This design was run with modified .lib files in place of the original ASAP7 PDK's. Gate delays, capacitances and power were changed (see the excerpt below), so these are not the results of the original ASAP7. The PDK's .lef, .gds and wire RC files are unchanged.

==> config.mk <==
export PLATFORM = asap7
export DESIGN_NAME = axis_rr_arbiter
export DESIGN_NICKNAME = d
export VERILOG_FILES = /design/src/rtl/axis_rr_arbiter.sv
export SDC_FILE = /design/constraint.sdc
export NUM_CORES = 1
export LEC_CHECK = 0
export BUFFER_PORTS_ARGS = -buffer_cell BUFx2_ASAP7_75t_R
export CORE_AREA = 1 1 11.5 11.7
export CORNER = TC
export DETAILED_ROUTE_END_ITERATION = 10
export DIE_AREA = 0 0 12.5 12.7
export GPL_ROUTABILITY_DRIVEN = 0
export PLACE_DENSITY = 0.8
export REMOVE_ABC_BUFFERS = 1
export SETUP_SLACK_MARGIN = 10.0
export SYNTH_ARGS = -nofsm -noshare
export SYNTH_HDL_FRONTEND = slang
export SYNTH_SLANG_ARGS = --single-unit
export TC_NLDM_LIB_FILES = /design/modified/asap7sc7p5t_AO_RVT_TT_nldm_211120.lib /design/modified/asap7sc7p5t_INVBUF_RVT_TT_nldm_220122.lib /design/modified/asap7sc7p5t_OA_RVT_TT_nldm_211120.lib /design/modified/asap7sc7p5t_SIMPLE_RVT_TT_nldm_211120.lib /design/modified/asap7sc7p5t_SEQ_RVT_TT_nldm_220123.lib
==> constraint.sdc <==
# times in ps, capacitances in fF
create_clock -name ACLK -period 233 [get_ports ACLK]
set_input_delay 11.65 -clock ACLK [delete_from_list [all_inputs] [get_ports ACLK]]
set_output_delay 11.65 -clock ACLK [all_outputs]
set_load 1 [all_outputs]
==> src/rtl/axis_rr_arbiter.sv <==
// ---------------------------------------------------------------------------
// axis_rr_arbiter
//   Packet-level round-robin merge of N_SRC AXI-Stream sources onto one
//   AXI-Stream master. A grant is taken in IDLE, held for a whole packet
//   (through source stalls, no pre-emption) and released on the accepted
//   TLAST beat. The next search then starts one past the source that just
//   finished. The merged beat sits in a single output register.
//
// Ports
//   ACLK, ARESETn        clock, asynchronous active-low reset
//   S_TVALID/S_TREADY    per-source handshake (N_SRC bits)
//   S_TDATA/TKEEP/TLAST/TUSER/TDEST
//                        per-source beat fields, source i in slice i
//   M_TVALID/M_TREADY    merged handshake
//   M_TDATA/TKEEP/TLAST/TUSER/TDEST
//                        merged beat fields (registered)
//   M_TID                index of the source that supplied the beat
//   BUSY                 high while a grant is held
//   PKT_CNT              completed packets forwarded (wraps at 16 bits)
// ---------------------------------------------------------------------------
module axis_rr_arbiter #(
  parameter int DATA_WIDTH = 16,
  parameter int N_SRC      = 4
) (
  input  logic                              ACLK,
  input  logic                              ARESETn,
  input  logic [N_SRC-1:0]                  S_TVALID,
  output logic [N_SRC-1:0]                  S_TREADY,
  input  logic [N_SRC*DATA_WIDTH-1:0]       S_TDATA,
  input  logic [N_SRC*(DATA_WIDTH/8)-1:0]   S_TKEEP,
  input  logic [N_SRC-1:0]                  S_TLAST,
  input  logic [N_SRC*2-1:0]                S_TUSER,
  input  logic [N_SRC*8-1:0]                S_TDEST,
  output logic                              M_TVALID,
  input  logic                              M_TREADY,
  output logic [DATA_WIDTH-1:0]             M_TDATA,
  output logic [DATA_WIDTH/8-1:0]           M_TKEEP,
  output logic                              M_TLAST,
  output logic [1:0]                        M_TUSER,
  output logic [7:0]                        M_TDEST,
  output logic [$clog2(N_SRC)-1:0]          M_TID,
  output logic                              BUSY,
  output logic [15:0]                       PKT_CNT
);

  localparam int KEEP_W = DATA_WIDTH / 8;
  localparam int ID_W   = $clog2(N_SRC);

  typedef enum logic {
    IDLE = 1'b0,
    PASS = 1'b1
  } state_t;

  state_t              state;
  logic [ID_W-1:0]     grant;
  logic [ID_W-1:0]     rr_ptr;
  logic [15:0]         pkt_cnt;

  logic                m_tvalid_q;
  logic [DATA_WIDTH-1:0] m_tdata_q;
  logic [KEEP_W-1:0]   m_tkeep_q;
  logic                m_tlast_q;
  logic [1:0]          m_tuser_q;
  logic [7:0]          m_tdest_q;
  logic [ID_W-1:0]     m_tid_q;

  logic                pick_vld;
  logic [ID_W-1:0]     pick_idx;
  logic                out_free;
  logic                accept;
  logic [ID_W-1:0]     ptr_after;

  logic                  sel_vld;
  logic [DATA_WIDTH-1:0] sel_data;
  logic [KEEP_W-1:0]     sel_keep;
  logic                  sel_last;
  logic [1:0]            sel_user;
  logic [7:0]            sel_dest;

  // Rotated priority search. Walking the offsets downwards lets the smallest
  // offset from rr_ptr overwrite any larger one, giving "first at or after".
  always_comb begin
    int cand;
    cand     = 0;
    pick_vld = 1'b0;
    pick_idx = rr_ptr;
    for (int k = N_SRC - 1; k >= 0; k--) begin
      cand = int'(rr_ptr) + k;
      if (cand >= N_SRC) cand = cand - N_SRC;
      if (S_TVALID[ID_W'(cand)]) begin
        pick_vld = 1'b1;
        pick_idx = ID_W'(cand);
      end
    end
  end

  // Field mux for the granted source
  always_comb begin
    sel_vld  = 1'b0;
    sel_data = '0;
    sel_keep = '0;
    sel_last = 1'b0;
    sel_user = '0;
    sel_dest = '0;
    for (int i = 0; i < N_SRC; i++) begin
      if (grant == ID_W'(i)) begin
        sel_vld  = S_TVALID[i];
        sel_data = S_TDATA[i*DATA_WIDTH +: DATA_WIDTH];
        sel_keep = S_TKEEP[i*KEEP_W +: KEEP_W];
        sel_last = S_TLAST[i];
        sel_user = S_TUSER[i*2 +: 2];
        sel_dest = S_TDEST[i*8 +: 8];
      end
    end
  end

  // The output register can take a beat when empty or draining this cycle.
  assign out_free  = ~m_tvalid_q | M_TREADY;
  assign accept    = (state == PASS) & out_free & sel_vld;
  assign ptr_after = (grant == ID_W'(N_SRC - 1)) ? '0 : grant + 1'b1;

  always_comb begin
    S_TREADY = '0;
    for (int i = 0; i < N_SRC; i++) begin
      S_TREADY[i] = (state == PASS) & out_free & (grant == ID_W'(i));
    end
  end

  always_ff @(posedge ACLK or negedge ARESETn) begin
    if (!ARESETn) begin
      state      <= IDLE;
      grant      <= '0;
      rr_ptr     <= '0;
      pkt_cnt    <= '0;
      m_tvalid_q <= 1'b0;
      m_tdata_q  <= '0;
      m_tkeep_q  <= '0;
      m_tlast_q  <= 1'b0;
      m_tuser_q  <= '0;
      m_tdest_q  <= '0;
      m_tid_q    <= '0;
    end else begin
      case (state)
        IDLE: begin
          if (pick_vld) begin
            grant <= pick_idx;
            state <= PASS;
          end
        end
        PASS: begin
          // Dropping to IDLE on TLAST forces one arbitration cycle between
          // packets, so the rotated pointer is always honoured.
          if (accept && sel_last) begin
            state   <= IDLE;
            rr_ptr  <= ptr_after;
            pkt_cnt <= pkt_cnt + 16'd1;
          end
        end
        default: state <= IDLE;
      endcase

      if (accept) begin
        m_tvalid_q <= 1'b1;
        m_tdata_q  <= sel_data;
        m_tkeep_q  <= sel_keep;
        m_tlast_q  <= sel_last;
        m_tuser_q  <= sel_user;
        m_tdest_q  <= sel_dest;
        m_tid_q    <= grant;
      end else if (M_TREADY) begin
        m_tvalid_q <= 1'b0;
      end
    end
  end

  assign M_TVALID = m_tvalid_q;
  assign M_TDATA  = m_tdata_q;
  assign M_TKEEP  = m_tkeep_q;
  assign M_TLAST  = m_tlast_q;
  assign M_TUSER  = m_tuser_q;
  assign M_TDEST  = m_tdest_q;
  assign M_TID    = m_tid_q;
  assign BUSY     = (state == PASS);
  assign PKT_CNT  = pkt_cnt;

endmodule

==> asap7_excerpts/config.mk <==
# Some lines of asap7/config.mk
# A value set with ?= is a default, which the design's own settings replace.
export DONT_USE_CELLS          = *x1p*_ASAP7* *xp*_ASAP7*
export DONT_USE_CELLS          += SDF* ICG*
export IO_PLACER_H             ?= M4
export IO_PLACER_V             ?= M5
export MIN_ROUTING_LAYER       ?= M2
export MIN_CLK_ROUTING_LAYER   ?= M4
export MAX_ROUTING_LAYER       ?= M7
==> asap7_excerpts/tech.lef <==
# Some lines of asap7/lef/asap7_tech_1x_201209.lef
LAYER M1
  TYPE ROUTING ;
  DIRECTION VERTICAL ;
  PITCH 0.036 ;
  WIDTH 0.018 ;
END M1
LAYER M2
  TYPE ROUTING ;
  DIRECTION HORIZONTAL ;
  WIDTH 0.018 ;
  PITCH 0.045 0.036 ;
END M2
LAYER M3
  TYPE ROUTING ;
  DIRECTION VERTICAL ;
  PITCH 0.036 ;
  WIDTH 0.018 ;
END M3
LAYER M4
  TYPE ROUTING ;
  DIRECTION HORIZONTAL ;
  PITCH 0.048 ;
  WIDTH 0.024 ;
END M4
LAYER M5
  TYPE ROUTING ;
  DIRECTION VERTICAL ;
  PITCH 0.048 ;
  WIDTH 0.024 ;
END M5
LAYER M6
  TYPE ROUTING ;
  DIRECTION HORIZONTAL ;
  PITCH 0.064 ;
  WIDTH 0.032 ;
END M6
LAYER M7
  TYPE ROUTING ;
  DIRECTION VERTICAL ;
  PITCH 0.064 ;
  WIDTH 0.032 ;
  TYPE ROUTING ;
  DIRECTION VERTICAL ;
END M7
# Some lines of asap7/lef/asap7sc7p5t_28_R_1x_220121a.lef
SITE asap7sc7p5t
  CLASS CORE ;
  SIZE 0.054 BY 0.270 ;
END asap7sc7p5t
==> asap7_excerpts/setRC.tcl <==
# Some lines of asap7/setRC.tcl
# kohm/um and fF/um, for estimates until the routed wires are extracted.
set_layer_rc -layer M2 -resistance 4.62311E-02 -capacitance 1.84542E-01
set_layer_rc -layer M3 -resistance 3.63251E-02 -capacitance 1.53955E-01
set_layer_rc -layer M4 -resistance 2.03083E-02 -capacitance 1.89434E-01
set_layer_rc -layer M5 -resistance 1.93005E-02 -capacitance 1.71593E-01
set_layer_rc -layer M6 -resistance 1.18619E-02 -capacitance 1.76146E-01
set_layer_rc -layer M7 -resistance 1.25311E-02 -capacitance 1.47030E-01
set_wire_rc -signal -resistance 3.23151E-02 -capacitance 1.73323E-01
set_wire_rc -clock -resistance 5.13971E-02 -capacitance 1.44549E-01
==> asap7_excerpts/modified/cells.lib <==
/* modified .lib (not the original values) */
/* An excerpt, not the whole library; the values are the modified ones that the flow read. It holds,
   for a selection of cell families, the type with the most total area after synthesis of the first
   run. Some cells of the worst setup path after synthesis of the first run are included. Delay
   tables are given for some arcs of that path, cut to the rows and columns near its slews and
   loads. Where several tables fit an arc's edges, the slowest sets its delay; tables that set no
   delay on this path are left out. The other tables are samples, cut to their first index points.
   All files have the units and conditions of the first. Other cells, attributes and tables are
   omitted. */
/* /design/modified/asap7sc7p5t_AO_RVT_TT_nldm_211120.lib (modified) */
library (asap7sc7p5t_AO_RVT_TT_nldm_211120) {
  delay_model : table_lookup;
  capacitive_load_unit (1,ff);
  leakage_power_unit : "1pW";
  time_unit : "1ps";
  voltage_unit : "1V";
  nom_voltage : 0.7;
  lu_table_template (delay_template_7x7_x1) {
    variable_1 : input_net_transition;
    variable_2 : total_output_net_capacitance;
  }
  power_lut_template (power_template_7x7_x1) {
    variable_1 : input_transition_time;
    variable_2 : total_output_net_capacitance;
  }
  cell (AOI211x1_ASAP7_75t_R) {
    area : 0.17496;
    leakage_power () {
      value : 57.5161;
    }
    pin (Y) {
      direction : output;
      function : "(!A1 * !B * !C) + (!A2 * !B * !C)";
      timing () {
        related_pin : "A1";
        timing_sense : negative_unate;
        timing_type : combinational;
        cell_rise (delay_template_7x7_x1) {
          index_1 ("5, 10");
          index_2 ("0.72, 1.44");
          values ( \
            "8.63532, 11.3629", \
            "9.48226, 12.2172" \
          );
        }
      }
      internal_power () {
        related_pin : "C";
        when : "(!A1 * !A2 * !B)";
        rise_power (power_template_7x7_x1) {
          index_1 ("5, 10, 20");
          index_2 ("0.72, 1.44");
          values ( \
            "0.296145, 0.300032", \
            "0.288902, 0.292653", \
            "0.282908, 0.286953" \
          );
        }
      }
    }
    pin (A1) {
      direction : input;
      capacitance : 0.665295;
    }
    pin (A2) {
      direction : input;
      capacitance : 0.733097;
    }
    pin (B) {
      direction : input;
      capacitance : 0.713344;
    }
    pin (C) {
      direction : input;
      capacitance : 0.780994;
    }
  }
}
/* /design/modified/asap7sc7p5t_INVBUF_RVT_TT_nldm_220122.lib (modified) */
library (asap7sc7p5t_INVBUF_RVT_TT_nldm_211120) {
  lu_table_template (delay_template_7x7_x1) {
    variable_1 : input_net_transition;
    variable_2 : total_output_net_capacitance;
  }
  power_lut_template (power_template_7x7_x1) {
    variable_1 : input_transition_time;
    variable_2 : total_output_net_capacitance;
  }
  cell (BUFx2_ASAP7_75t_R) {
    area : 0.0729;
    leakage_power () {
      value : 117.326;
    }
    pin (Y) {
      direction : output;
      function : "A";
    }
    pin (A) {
      direction : input;
      capacitance : 0.427423;
    }
  }
  cell (BUFx6f_ASAP7_75t_R) {
    area : 0.1458;
    pin (Y) {
      direction : output;
      function : "A";
      timing () {
        related_pin : "A";
        timing_sense : positive_unate;
        timing_type : combinational;
        cell_rise (delay_template_7x7_x1) {
          index_1 ("10, 20");
          index_2 ("2.88, 5.76, 11.52");
          values ( \
            "16.4199, 18.8364, 23.095", \
            "19.7255, 22.1322, 26.3731" \
          );
        }
      }
    }
    pin (A) {
      direction : input;
      capacitance : 0.962296;
    }
  }
  cell (INVx1_ASAP7_75t_R) {
    area : 0.04374;
    leakage_power () {
      value : 30.1837;
    }
    pin (Y) {
      direction : output;
      function : "!A";
      timing () {
        related_pin : "A";
        timing_sense : negative_unate;
        timing_type : combinational;
        cell_rise (delay_template_7x7_x1) {
          index_1 ("5, 10");
          index_2 ("0.72, 1.44");
          values ( \
            "4.55872, 6.49523", \
            "5.74158, 7.66649" \
          );
        }
      }
      internal_power () {
        related_pin : "A";
        rise_power (power_template_7x7_x1) {
          index_1 ("5, 10");
          index_2 ("0.72, 1.44, 2.88");
          values ( \
            "0.138597, 0.142223, 0.144673", \
            "0.13251, 0.135931, 0.136979" \
          );
        }
      }
    }
    pin (A) {
      direction : input;
      capacitance : 0.60133;
    }
  }
}
/* /design/modified/asap7sc7p5t_OA_RVT_TT_nldm_211120.lib (modified) */
library (asap7sc7p5t_OA_RVT_TT_nldm_211120) {
  lu_table_template (delay_template_7x7_x1) {
    variable_1 : input_net_transition;
    variable_2 : total_output_net_capacitance;
  }
  cell (OA211x2_ASAP7_75t_R) {
    area : 0.11664;
    pin (Y) {
      direction : output;
      function : "(A1 * B * C) + (A2 * B * C)";
      timing () {
        related_pin : "B";
        timing_sense : positive_unate;
        timing_type : combinational;
        when : "(A1 * A2 * C)";
        cell_fall (delay_template_7x7_x1) {
          index_1 ("5, 10");
          index_2 ("1.44, 2.88");
          values ( \
            "20.7031, 23.0685", \
            "21.7329, 24.1181" \
          );
        }
      }
    }
    pin (A1) {
      direction : input;
      capacitance : 0.375831;
    }
    pin (A2) {
      direction : input;
      capacitance : 0.398019;
    }
    pin (B) {
      direction : input;
      capacitance : 0.303235;
    }
    pin (C) {
      direction : input;
      capacitance : 0.31143;
    }
  }
  cell (OAI21x1_ASAP7_75t_R) {
    area : 0.11664;
    leakage_power () {
      value : 85.4519;
    }
    pin (Y) {
      direction : output;
      function : "(!A1 * !A2) + (!B)";
    }
    pin (A1) {
      direction : input;
      capacitance : 0.856548;
    }
    pin (A2) {
      direction : input;
      capacitance : 0.733423;
    }
    pin (B) {
      direction : input;
      capacitance : 0.963031;
    }
  }
}
/* /design/modified/asap7sc7p5t_SIMPLE_RVT_TT_nldm_211120.lib (modified) */
library (asap7sc7p5t_SIMPLE_RVT_TT_nldm_211120) {
  lu_table_template (delay_template_7x7_x1) {
    variable_1 : input_net_transition;
    variable_2 : total_output_net_capacitance;
  }
  cell (AND2x2_ASAP7_75t_R) {
    area : 0.08748;
    leakage_power () {
      value : 176.747;
    }
    pin (Y) {
      direction : output;
      function : "(A * B)";
      timing () {
        related_pin : "A";
        timing_sense : positive_unate;
        timing_type : combinational;
        cell_rise (delay_template_7x7_x1) {
          index_1 ("5, 10, 20");
          index_2 ("1.44, 2.88, 5.76");
          values ( \
            "15.8935, 18.8242, 23.9161", \
            "16.8842, 19.8061, 24.9176", \
            "18.7724, 21.6893, 26.7878" \
          );
        }
      }
    }
    pin (A) {
      direction : input;
      capacitance : 0.473659;
    }
    pin (B) {
      direction : input;
      capacitance : 0.515796;
    }
  }
  cell (NAND2x1_ASAP7_75t_R) {
    area : 0.08748;
    leakage_power () {
      value : 51.0919;
    }
    pin (Y) {
      direction : output;
      function : "(!A) + (!B)";
      timing () {
        related_pin : "A";
        timing_sense : negative_unate;
        timing_type : combinational;
        cell_fall (delay_template_7x7_x1) {
          index_1 ("10, 20");
          index_2 ("0.72, 1.44");
          values ( \
            "5.11115, 6.34555", \
            "6.16929, 7.62172" \
          );
        }
      }
    }
    pin (A) {
      direction : input;
      capacitance : 1.02979;
    }
    pin (B) {
      direction : input;
      capacitance : 1.02994;
    }
  }
  cell (NOR2x1_ASAP7_75t_R) {
    area : 0.08748;
    leakage_power () {
      value : 90.2691;
    }
    pin (Y) {
      direction : output;
      function : "(!A * !B)";
      timing () {
        related_pin : "B";
        timing_sense : negative_unate;
        timing_type : combinational;
        cell_rise (delay_template_7x7_x1) {
          index_1 ("10, 20");
          index_2 ("1.44, 2.88");
          values ( \
            "11.3292, 16.3514", \
            "14.0844, 19.2445" \
          );
        }
      }
    }
    pin (A) {
      direction : input;
      capacitance : 0.831129;
    }
    pin (B) {
      direction : input;
      capacitance : 0.844259;
    }
  }
  cell (OR2x2_ASAP7_75t_R) {
    area : 0.08748;
    leakage_power () {
      value : 111.138;
    }
    pin (Y) {
      direction : output;
      function : "(A) + (B)";
    }
    pin (A) {
      direction : input;
      capacitance : 0.430709;
    }
    pin (B) {
      direction : input;
      capacitance : 0.442649;
    }
  }
  cell (OR3x1_ASAP7_75t_R) {
    area : 0.08748;
    pin (Y) {
      direction : output;
      function : "(A) + (B) + (C)";
      timing () {
        related_pin : "A";
        timing_sense : positive_unate;
        timing_type : combinational;
        cell_fall (delay_template_7x7_x1) {
          index_1 ("5, 10, 20");
          index_2 ("0.72, 1.44, 2.88");
          values ( \
            "13.9027, 15.8438, 19.0514", \
            "14.4642, 16.4059, 19.6032", \
            "16.0142, 17.9512, 21.1446" \
          );
        }
      }
    }
    pin (A) {
      direction : input;
      capacitance : 0.502783;
    }
    pin (B) {
      direction : input;
      capacitance : 0.470103;
    }
    pin (C) {
      direction : input;
      capacitance : 0.470346;
    }
  }
  cell (TIEHIx1_ASAP7_75t_R) {
    area : 0.04374;
    leakage_power () {
      value : 0.94698;
    }
    pin (H) {
      direction : output;
      function : "1";
    }
  }
  cell (XNOR2x1_ASAP7_75t_R) {
    area : 0.17496;
    pin (Y) {
      direction : output;
      function : "(A * B) + (!A * !B)";
      timing () {
        related_pin : "B";
        timing_sense : positive_unate;
        timing_type : combinational;
        when : "A";
        cell_rise (delay_template_7x7_x1) {
          index_1 ("10, 20");
          index_2 ("0.72, 1.44");
          values ( \
            "14.1526, 15.5864", \
            "15.7519, 17.1517" \
          );
        }
      }
    }
    pin (A) {
      direction : input;
      capacitance : 1.56515;
    }
    pin (B) {
      direction : input;
      capacitance : 1.56184;
    }
  }
  cell (XNOR2x2_ASAP7_75t_R) {
    area : 0.16038;
    leakage_power () {
      value : 184.499;
    }
    pin (Y) {
      direction : output;
      function : "(A * B) + (!A * !B)";
    }
    pin (A) {
      direction : input;
      capacitance : 1.00183;
    }
    pin (B) {
      direction : input;
      capacitance : 0.968558;
    }
  }
}
/* /design/modified/asap7sc7p5t_SEQ_RVT_TT_nldm_220123.lib (modified) */
library (asap7sc7p5t_SEQ_RVT_TT_nldm_220123) {
  lu_table_template (delay_template_7x7) {
    variable_1 : input_net_transition;
    variable_2 : total_output_net_capacitance;
  }
  power_lut_template (passive_power_template_7x1) {
    variable_1 : input_transition_time;
  }
  cell (DFFASRHQNx1_ASAP7_75t_R) {
    area : 0.37908;
    leakage_power () {
      value : 227.958;
    }
    pin (QN) {
      direction : output;
      function : "IQN";
      timing () {
        related_pin : "CLK";
        timing_sense : non_unate;
        timing_type : rising_edge;
        cell_rise (delay_template_7x7) {
          index_1 ("5, 10");
          index_2 ("0.72, 1.44");
          values ( \
            "43.5931, 48.0017", \
            "45.0591, 49.4663" \
          );
        }
      }
    }
    pin (CLK) {
      direction : input;
      capacitance : 0.351803;
      internal_power () {
        when : "(!D * !RESETN * !SETN * !QN)";
        rise_power (passive_power_template_7x1) {
          index_1 ("5, 10");
          values ( \
            "0.293715, 0.290519" \
          );
        }
      }
    }
    pin (D) {
      direction : input;
      capacitance : 0.426876;
    }
    pin (RESETN) {
      direction : input;
      capacitance : 0.56224;
    }
    pin (SETN) {
      direction : input;
      capacitance : 0.820382;
    }
    ff (IQN,IQNN) {
      clear : "!SETN";
      clocked_on : "CLK";
      next_state : "!D";
      preset : "!RESETN";
    }
  }
}
The following results are with the modified .lib, not the original.
Cells and area after synthesis of the first run, for the excerpt's cell types
Cells by type
  DFFASRHQNx1: count 53, total area 20.091 sq um
  AOI211x1: count 28, total area 4.899 sq um
  INVx1: count 86, total area 3.762 sq um
  OAI21x1: count 31, total area 3.616 sq um
  OA211x2: count 30, total area 3.499 sq um
  OR2x2: count 35, total area 3.062 sq um
  NAND2x1: count 33, total area 2.887 sq um
  XNOR2x2: count 12, total area 1.925 sq um
  BUFx2: count 21, total area 1.531 sq um
  OR3x1: count 11, total area 0.962 sq um
  NOR2x1: count 10, total area 0.875 sq um
  XNOR2x1: count 3, total area 0.525 sq um
  BUFx6f: count 3, total area 0.437 sq um
  AND2x2: count 3, total area 0.262 sq um
  TIEHIx1: count 1, total area 0.044 sq um
  other types (13): count 57, total area 5.672 sq um
  total: count 417, total area 54.048 sq um

Slew, load and delay along the worst setup path after synthesis of the first run
No wires, ideal clock.
Launch
  path type: register to register
  clock arrival at the launching flip-flop: 0.0 ps
Arc by arc
  DFFASRHQNx1: pins CLK -> QN, transitions rise -> rise, input transition 0.0 ps, output load 0.96 fF, arc delay 43.6 ps, output arrival 43.6 ps
  BUFx6f: pins A -> Y, transitions rise -> rise, input transition 18.3 ps, output load 4.32 fF, arc delay 20.4 ps, output arrival 64.0 ps
  BUFx6f: pins A -> Y, transitions rise -> rise, input transition 10.8 ps, output load 5.14 fF, arc delay 18.6 ps, output arrival 82.6 ps
  NAND2x1: pins A -> Y, transitions rise -> fall, input transition 11.9 ps, output load 0.30 fF, arc delay 4.6 ps, output arrival 87.1 ps
  OA211x2: pins B -> Y, transitions fall -> fall, input transition 3.5 ps, output load 0.93 fF, arc delay 19.6 ps, output arrival 106.7 ps
  OR3x1: pins A -> Y, transitions fall -> fall, input transition 8.2 ps, output load 2.25 fF, arc delay 18.0 ps, output arrival 124.7 ps
  OR5x1: pins D -> Y, transitions fall -> fall, input transition 11.9 ps, output load 1.70 fF, arc delay 28.1 ps, output arrival 152.8 ps
  NOR2x1: pins B -> Y, transitions fall -> rise, input transition 12.7 ps, output load 1.55 fF, arc delay 12.4 ps, output arrival 165.3 ps
  XNOR2x1: pins B -> Y, transitions rise -> rise, input transition 17.5 ps, output load 0.43 fF, arc delay 14.8 ps, output arrival 180.0 ps
At the end point
  arrival: 180.0 ps
  data required time: 215.5 ps
  setup slack: 35.5 ps

The following results are with the modified .lib, not the original.
==> flow_metrics.py, run 1 <==
metrics = {
    "run_status": {
        "status": "complete, no violations",
    },
    "cts": {
        "cts_buffers": 5,
        "clock_path_buffers": 2,
        "path_clk_slew_ps": 40,
        "cts_sinks": 53,
        "cts_max_level": 2,
        "clock-root-buffer": "BUFx2",
        "cts_tree": "built",
        "clkLatencyLatePin_ps": 52,
    },
    "drt": {
        "drc": 0,
        "routed_wl_mm": 1.54,
        "avgRoutedWirePerCell_um": 1.77,
        "antenna_left": 0,
        "vias": 5343,
        "dr.pass1.iters": 4,
        "dr.first_iter.drc_count": 139,
        "viasPerCell": 6.14,
    },
    "timing": {
        "rsz0062_at_grt": "true",
        "whs_ps": 0.750,
        "period_share_pct": 96.8,
        "setup_viol": 0,
        "tightest_slew_ps": 199,
        "finClkSkew_ps": 4.28,
        "relSlewSlack_pct": 37.9,
        "finalCriticalPeriod_ps": 226,
        "tns_ps": 0,
        "finalMaxSlewViolations": 0,
        "fmax_mhz": 4430,
        "final_hold_viol_count": 0,
    },
    "floorplanning": {
        "pin_count": 176,
        "rows": 39,
        "core-area_um2": 110,
        "die_w_um": 12.5,
        "start_util_pct": 49.2,
        "die_y_um": 12.7,
        "dieArea_um2": 159,
    },
    "global_routing": {
        "grt_use_total_pct": 11.7,
        "grt-ovfl-total": 0,
        "grt_pass1_wl_mm": 2.43,
        "grt_pass1_vias": 5303,
        "grt_max_degree": 61,
    },
    "placed_design": {
        "place_inst": 703,
        "io_buffer_count": 175,
        "place.detailed.hpwl_mm": 1.02,
        "placed_area_um2": 69.9,
    },
    "worst_setup_path": {
        "crit_arrival_ps": 265,
        "crit_top_cell": "AO21x1",
        "startpoint_type": "flop",
        "cp_cell_sequence": "BUFx3, NOR2x1, AO21x1, OA22x2, BUFx12f, AOI211x1, AO21x1",
        "path_max_fanout": 34,
        "worst_path_max_delay_cell": "DFFASRHQNx1",
        "max_stage_delay_ps": 67,
        "critPathCaptureType": "flop",
        "required_ps": 273,
        "worst-setup-path-type": "flop to flop",
    },
    "synthesis": {
        "synth_seq_cells": 53,
        "ys_warn_count": 1,
        "post_synth.cell_area_avg_um2": 0.130,
        "synth-seq-area-share_pct": 37.2,
        "netlist_area_um2": 54.0,
        "synth_cell_types": 28,
        "synthCells": 417,
    },
    "flow_run": {
        "maxCapViolations": 0,
    },
    "cells_and_area": {
        "final_area_um2": 82.7,
        "diodes": 0,
        "finalNonFillerCells": 870,
        "nNetsFinal": 914,
        "drive_above_1_share_pct": 55.3,
        "syn2layout_area_growth_pct": 53.0,
        "layout_common_cells": "BUFx2 (338), INVx1 (86), DFFASRHQNx1 (53), TIEHIx1 (53)",
        "final_common_cell": "BUFx2",
    },
    "power_and_ir_drop": {
        "total_power_mw": 2.00,
        "power_per_cell_area_nw_per_um2": 24100,
        "ir_worst_vdd_v": 0.0117,
        "p_leak_nw": 46.0,
    },
    "worst_hold_path": {
        "hp-class": "input port to flop",
    },
}
-- state kept, by name, indices dropped and copies added, names as in the netlist --
name and cells:
M_TID 2, BUSY 1, M_TKEEP 2, M_TLAST 1
PKT_CNT 16, M_TDEST 8, M_TVALID 1, M_TDATA 16
M_TUSER 2, rr_ptr 2, grant 2
-- worst max-delay path: cells and delay by family, from the launching register on --
kind / cells / cell delay [ps]
simple gates: 1 / 9
compound gates: 4 / 68
buf+inv: 2 / 55
flops: 1 / 67
-- power by group --
group | internal (mW) | leakage (nW) | switching, mW
logic | 0.800 | 38.2 | 0.556
clock network | 0.0430 | 0.587 | 0.0688
registers | 0.470 | 7.26 | 0.0577
total | 1.31 | 46.0 | 0.682
-- synth_stat cells (all sizes together) --
| cell type | n | area (um2) |
|---|---|---|
| INV | 86 | 3.76 |
| DFFASRHQN | 53 | 20.1 |
| AO21 | 35 | 3.06 |
| OR2 | 35 | 3.06 |
| NAND2 | 33 | 2.89 |
| OAI21 | 31 | 3.62 |
| OA211 | 30 | 3.50 |
| AOI211 | 28 | 4.90 |
| BUF | 28 | 2.35 |
| XNOR2 | 15 | 2.45 |
| OR3 | 11 | 0.962 |
| NOR2 | 10 | 0.875 |
| OA21 | 4 | 0.408 |
| AND2 | 3 | 0.262 |
| OR5 | 3 | 0.350 |
| AO22 | 2 | 0.262 |
| AOI21 | 2 | 0.233 |
| OR4 | 2 | 0.204 |
| AO221 | 1 | 0.146 |
| AO222 | 1 | 0.175 |
| AOI22 | 1 | 0.146 |
| OA22 | 1 | 0.146 |
| TIEHI | 1 | 0.0437 |
| XOR2 | 1 | 0.160 |
-- metal layers --
layer  GRT usage (%)  routed length (um)
M3              25.7                 804
M5              3.97                  83
M2              22.4                 441
M4              5.11                 207
M7                 0                   0
M6                 0                   0
-- what timing repair did --
item                                    4_1_cts  5_1_grt
setup buffers                                 1        0
cloned                                        0        1
endpoints found under the setup margin        4       16
hold endpoints to repair                     44        8
hold buffers                                143       14
resized for setup                             6        8
-- final timing paths --
kind | startpoint | end | slack (ps) | depth (start not counted)
worst max-delay path | grant[1] | M_TDEST[3] | 7 | 7
worst max register to register | grant[1] | M_TDEST[3] | 7 | 7
worst min-delay path | S_TDATA[53] | M_TDATA[5] | 0.8 | 6
max in group asynchronous | ARESETn | grant[0] | 180 | 2
worst min register to register | PKT_CNT[15] | PKT_CNT[15] | 46 | 1
min in group asynchronous | ARESETn | PKT_CNT[10] | 5 | 2
-- through the flow --
stage	utilization (%)	setup WS, ps
2_1_floorplan	-	-323
3_3_place_gp	63.7	26.6
3_5_place_dp	63.7	23.4
4_1_cts	74.0	10.8
5_1_grt	75.4	6.37
6_report	75.4	7.45
-- logic make-up after synthesis --
| group | Yosys count | synth area share (%) |
|---|---|---|
| flip-flops | 53 | 37.2 |
| other | 1 | 0.0809 |
| XOR/XNOR | 16 | 4.83 |
| AND/OR/NAND/NOR | 97 | 15.9 |
| AO/OA/AOI/OAI | 136 | 30.7 |
| buffers and inverters | 114 | 11.3 |
-- area by class of cell --
type                       instances  area (um2)
tie                               53        2.32
inverter                          86        3.76
fill                             481        27.0
tap                               78        2.27
clock inverter                     1      0.0583
sequential                        53        20.1
multi-input combinational        249        27.8
timing repair buffer             343        25.8
clock buffer                       7       0.612
(Power assumes the default switching activity.)
==> run 2: changes to the inputs <==
--- a/config.mk
+++ b/config.mk
@@ -6,12 +6,13 @@
 export NUM_CORES = 1
 export LEC_CHECK = 0
 export BUFFER_PORTS_ARGS = -buffer_cell BUFx2_ASAP7_75t_R
-export CORE_AREA = 1 1 11.5 11.7
+export CORE_AREA = 1 1 9.9 13.7
 export CORNER = TC
 export DETAILED_ROUTE_END_ITERATION = 10
-export DIE_AREA = 0 0 12.5 12.7
+export DIE_AREA = 0 0 10.9 14.7
 export GPL_ROUTABILITY_DRIVEN = 0
-export PLACE_DENSITY = 0.8
+export HOLD_SLACK_MARGIN = 10.0
+export PLACE_DENSITY = 0.79
 export REMOVE_ABC_BUFFERS = 1
 export SETUP_SLACK_MARGIN = 10.0
 export SYNTH_ARGS = -nofsm -noshare
The following results are with the modified .lib, not the original.
==> run 2 against run 1 <==
  * Hold slack gained 12 ps
  * Utilization grew 6.1 points
  * Combinational power grew 4%
  * Power grew 5.5%
  * Register-to-register slack gained 3 ps
  * Clock-buffer cell count is the same
  * Via count grew 12%
  * Setup slack gained 2.8 ps
  * Largest power group unchanged
==> flow_metrics.py, run 2 (synthesis gave the netlist of run 1 again) <==
metrics = {
    "floorplanning": {
        "core-area_um2": 110,
        "start_util_pct": 49.1,
        "dieArea_um2": 160,
        "rows": 46,
        "die_w_um": 10.9,
        "die_y_um": 14.7,
        "pin_count": 176,
    },
    "power_and_ir_drop": {
        "p_int_mw": 1.38,
        "p_sw_mw": 0.728,
        "power.clock.fraction_pct": 7.2,
        "combPwrFrac_pct": 67.4,
        "ir_worst_vdd_v": 0.00940,
        "p_leak_nw": 51.4,
        "pwr-share-seq_pct": 25.4,
        "power_per_cell_area_nw_per_um2": 23500,
        "p_sw_share_pct": 34.6,
    },
    "global_routing": {
        "grt-ovfl-total": 0,
        "grt_max_degree": 54,
        "grt_pass1_vias": 5402,
        "grt_use_total_pct": 12.0,
        "grt_pass1_wl_mm": 2.47,
    },
    "timing": {
        "rsz0062_at_grt": "true",
        "relSlewSlack_pct": 36.5,
        "finalMaxSlewViolations": 0,
        "final_hold_viol_count": 0,
        "finClkSkew_ps": 3.47,
        "period_share_pct": 95.6,
        "setup_viol": 0,
        "whs_ps": 12.4,
        "finalCriticalPeriod_ps": 223,
        "tightest_slew_ps": 203,
        "fmax_mhz": 4490,
    },
    "cells_and_area": {
        "syn2layout_area_growth_pct": 65.7,
        "drive_above_1_share_pct": 59.6,
        "final_common_cell": "BUFx2",
        "diodes": 0,
        "layout_common_cells": "BUFx2 (414), INVx1 (86), DFFASRHQNx1 (53), TIEHIx1 (53)",
        "nNetsFinal": 998,
        "final_core_util_pct": 81.4,
    },
    "drt": {
        "viasPerCell": 6.18,
        "dr.pass1.iters": 4,
        "routed_wl_mm": 1.87,
        "dr.first_iter.drc_count": 114,
        "vias": 5979,
        "antenna_left": 0,
        "avgRoutedWirePerCell_um": 1.93,
        "drc": 0,
    },
    "placed_design": {
        "io_buffer_count": 175,
        "place.detailed.hpwl_mm": 1.03,
    },
    "flow_run": {
        "maxCapViolations": 0,
    },
    "worst_setup_path": {
        "path_max_fanout": 47,
        "crit_arrival_ps": 266,
        "startpoint_type": "flop",
        "critPathCaptureType": "flop",
        "worst-setup-path-type": "flop to flop",
        "required_ps": 276,
    },
    "cts": {
        "clock_path_buffers": 2,
        "cts_buffers": 5,
        "cts_max_level": 2,
        "clkLatencyLatePin_ps": 56,
        "clock-root-buffer": "BUFx4",
        "path_clk_slew_ps": 26,
        "cts_sinks": 53,
        "cts_tree": "built",
    },
    "worst_hold_path": {
        "hp-class": "input port to flop",
    },
    "run_status": {
        "status": "complete, no violations",
    },
}
run 2: cell count changes in the layout (fill, tap and decap cells not counted), sizes merged:
cell  before  now
BUF      350  434
run 2: power by group through the flow:
stage	clock, mW	combinational [mW]	sequential [mW]
finish	0.152	1.42	0.535
global placement	0	1.14	0.538
floorplan	0	0.780	0.591
CTS	0.151	1.31	0.531
detailed placement	0	1.16	0.540
global route	0.159	1.47	0.541
run 2: stage by stage:
step / cells / setup WS [ps] / area (um2) / TNS (ps) / total power, mW
2_1_floorplan: 441 / -323 / 54.0 / -15875 / 1.37
3_3_place_gp: 719 / 23.4 / 70.5 / 0 / 1.68
6_report: 968 / 10.2 / 89.6 / 0 / 2.11
3_5_place_dp: 719 / 18.8 / 70.5 / 0 / 1.70
5_1_grt: 968 / 6.08 / 89.6 / 0 / 2.17
4_1_cts: 876 / 12.0 / 82.5 / 0 / 1.99
run 2: layout make-up:
cell class / count / area, um2
Clock buffer: 7 / 0.919
Tie cell: 53 / 2.32
Timing Repair Buffer: 427 / 31.9
Multi-Input combinational cell: 249 / 27.8
Sequential cell: 53 / 20.1
Fill cell: 446 / 20.4
Tap cell: 92 / 2.68
Clock inverter: 1 / 0.0729
Inverter: 86 / 3.76
run 2: layer usage:
layer | track usage [%] | vias to the layer above | wire (um)
M7 | 0 | - | 0
M3 | 27.8 | 519 | 1020
M4 | 4.71 | 144 | 215
M2 | 20.7 | 3095 | 493
M5 | 4.52 | 2 | 137
M1 | - | 2219 | -
M6 | 0 | 0 | 1
run 2: critical path: stages, from the launching register on:
cell and delay, ps:
DFFASRHQNx1 64, BUFx4f 32, BUFx10 31, OA211x2 26, BUFx2 19, AOI211x1 9
AO21x1 11
run 2: final timing paths:
check,from,endpoint,slack (ps),cells past startpoint
worst max-delay path,grant[1],M_TDATA[1],10,6
worst min register to register,PKT_CNT[15],PKT_CNT[15],48,1
min in group asynchronous,ARESETn,M_TID[0],20,3
worst max register to register,grant[1],M_TDATA[1],10,6
worst min-delay path,S_TLAST[0],PKT_CNT[5],12,7
max in group asynchronous,ARESETn,M_TUSER[0],165,3
run 2: what timing repair did:
item	4_1_cts	5_1_grt
cloned	0	1
setup buffers	1	0
gates resized for setup	5	8
hold endpoints to repair	88	31
setup endpoints to repair	4	23
hold buffers	148	91
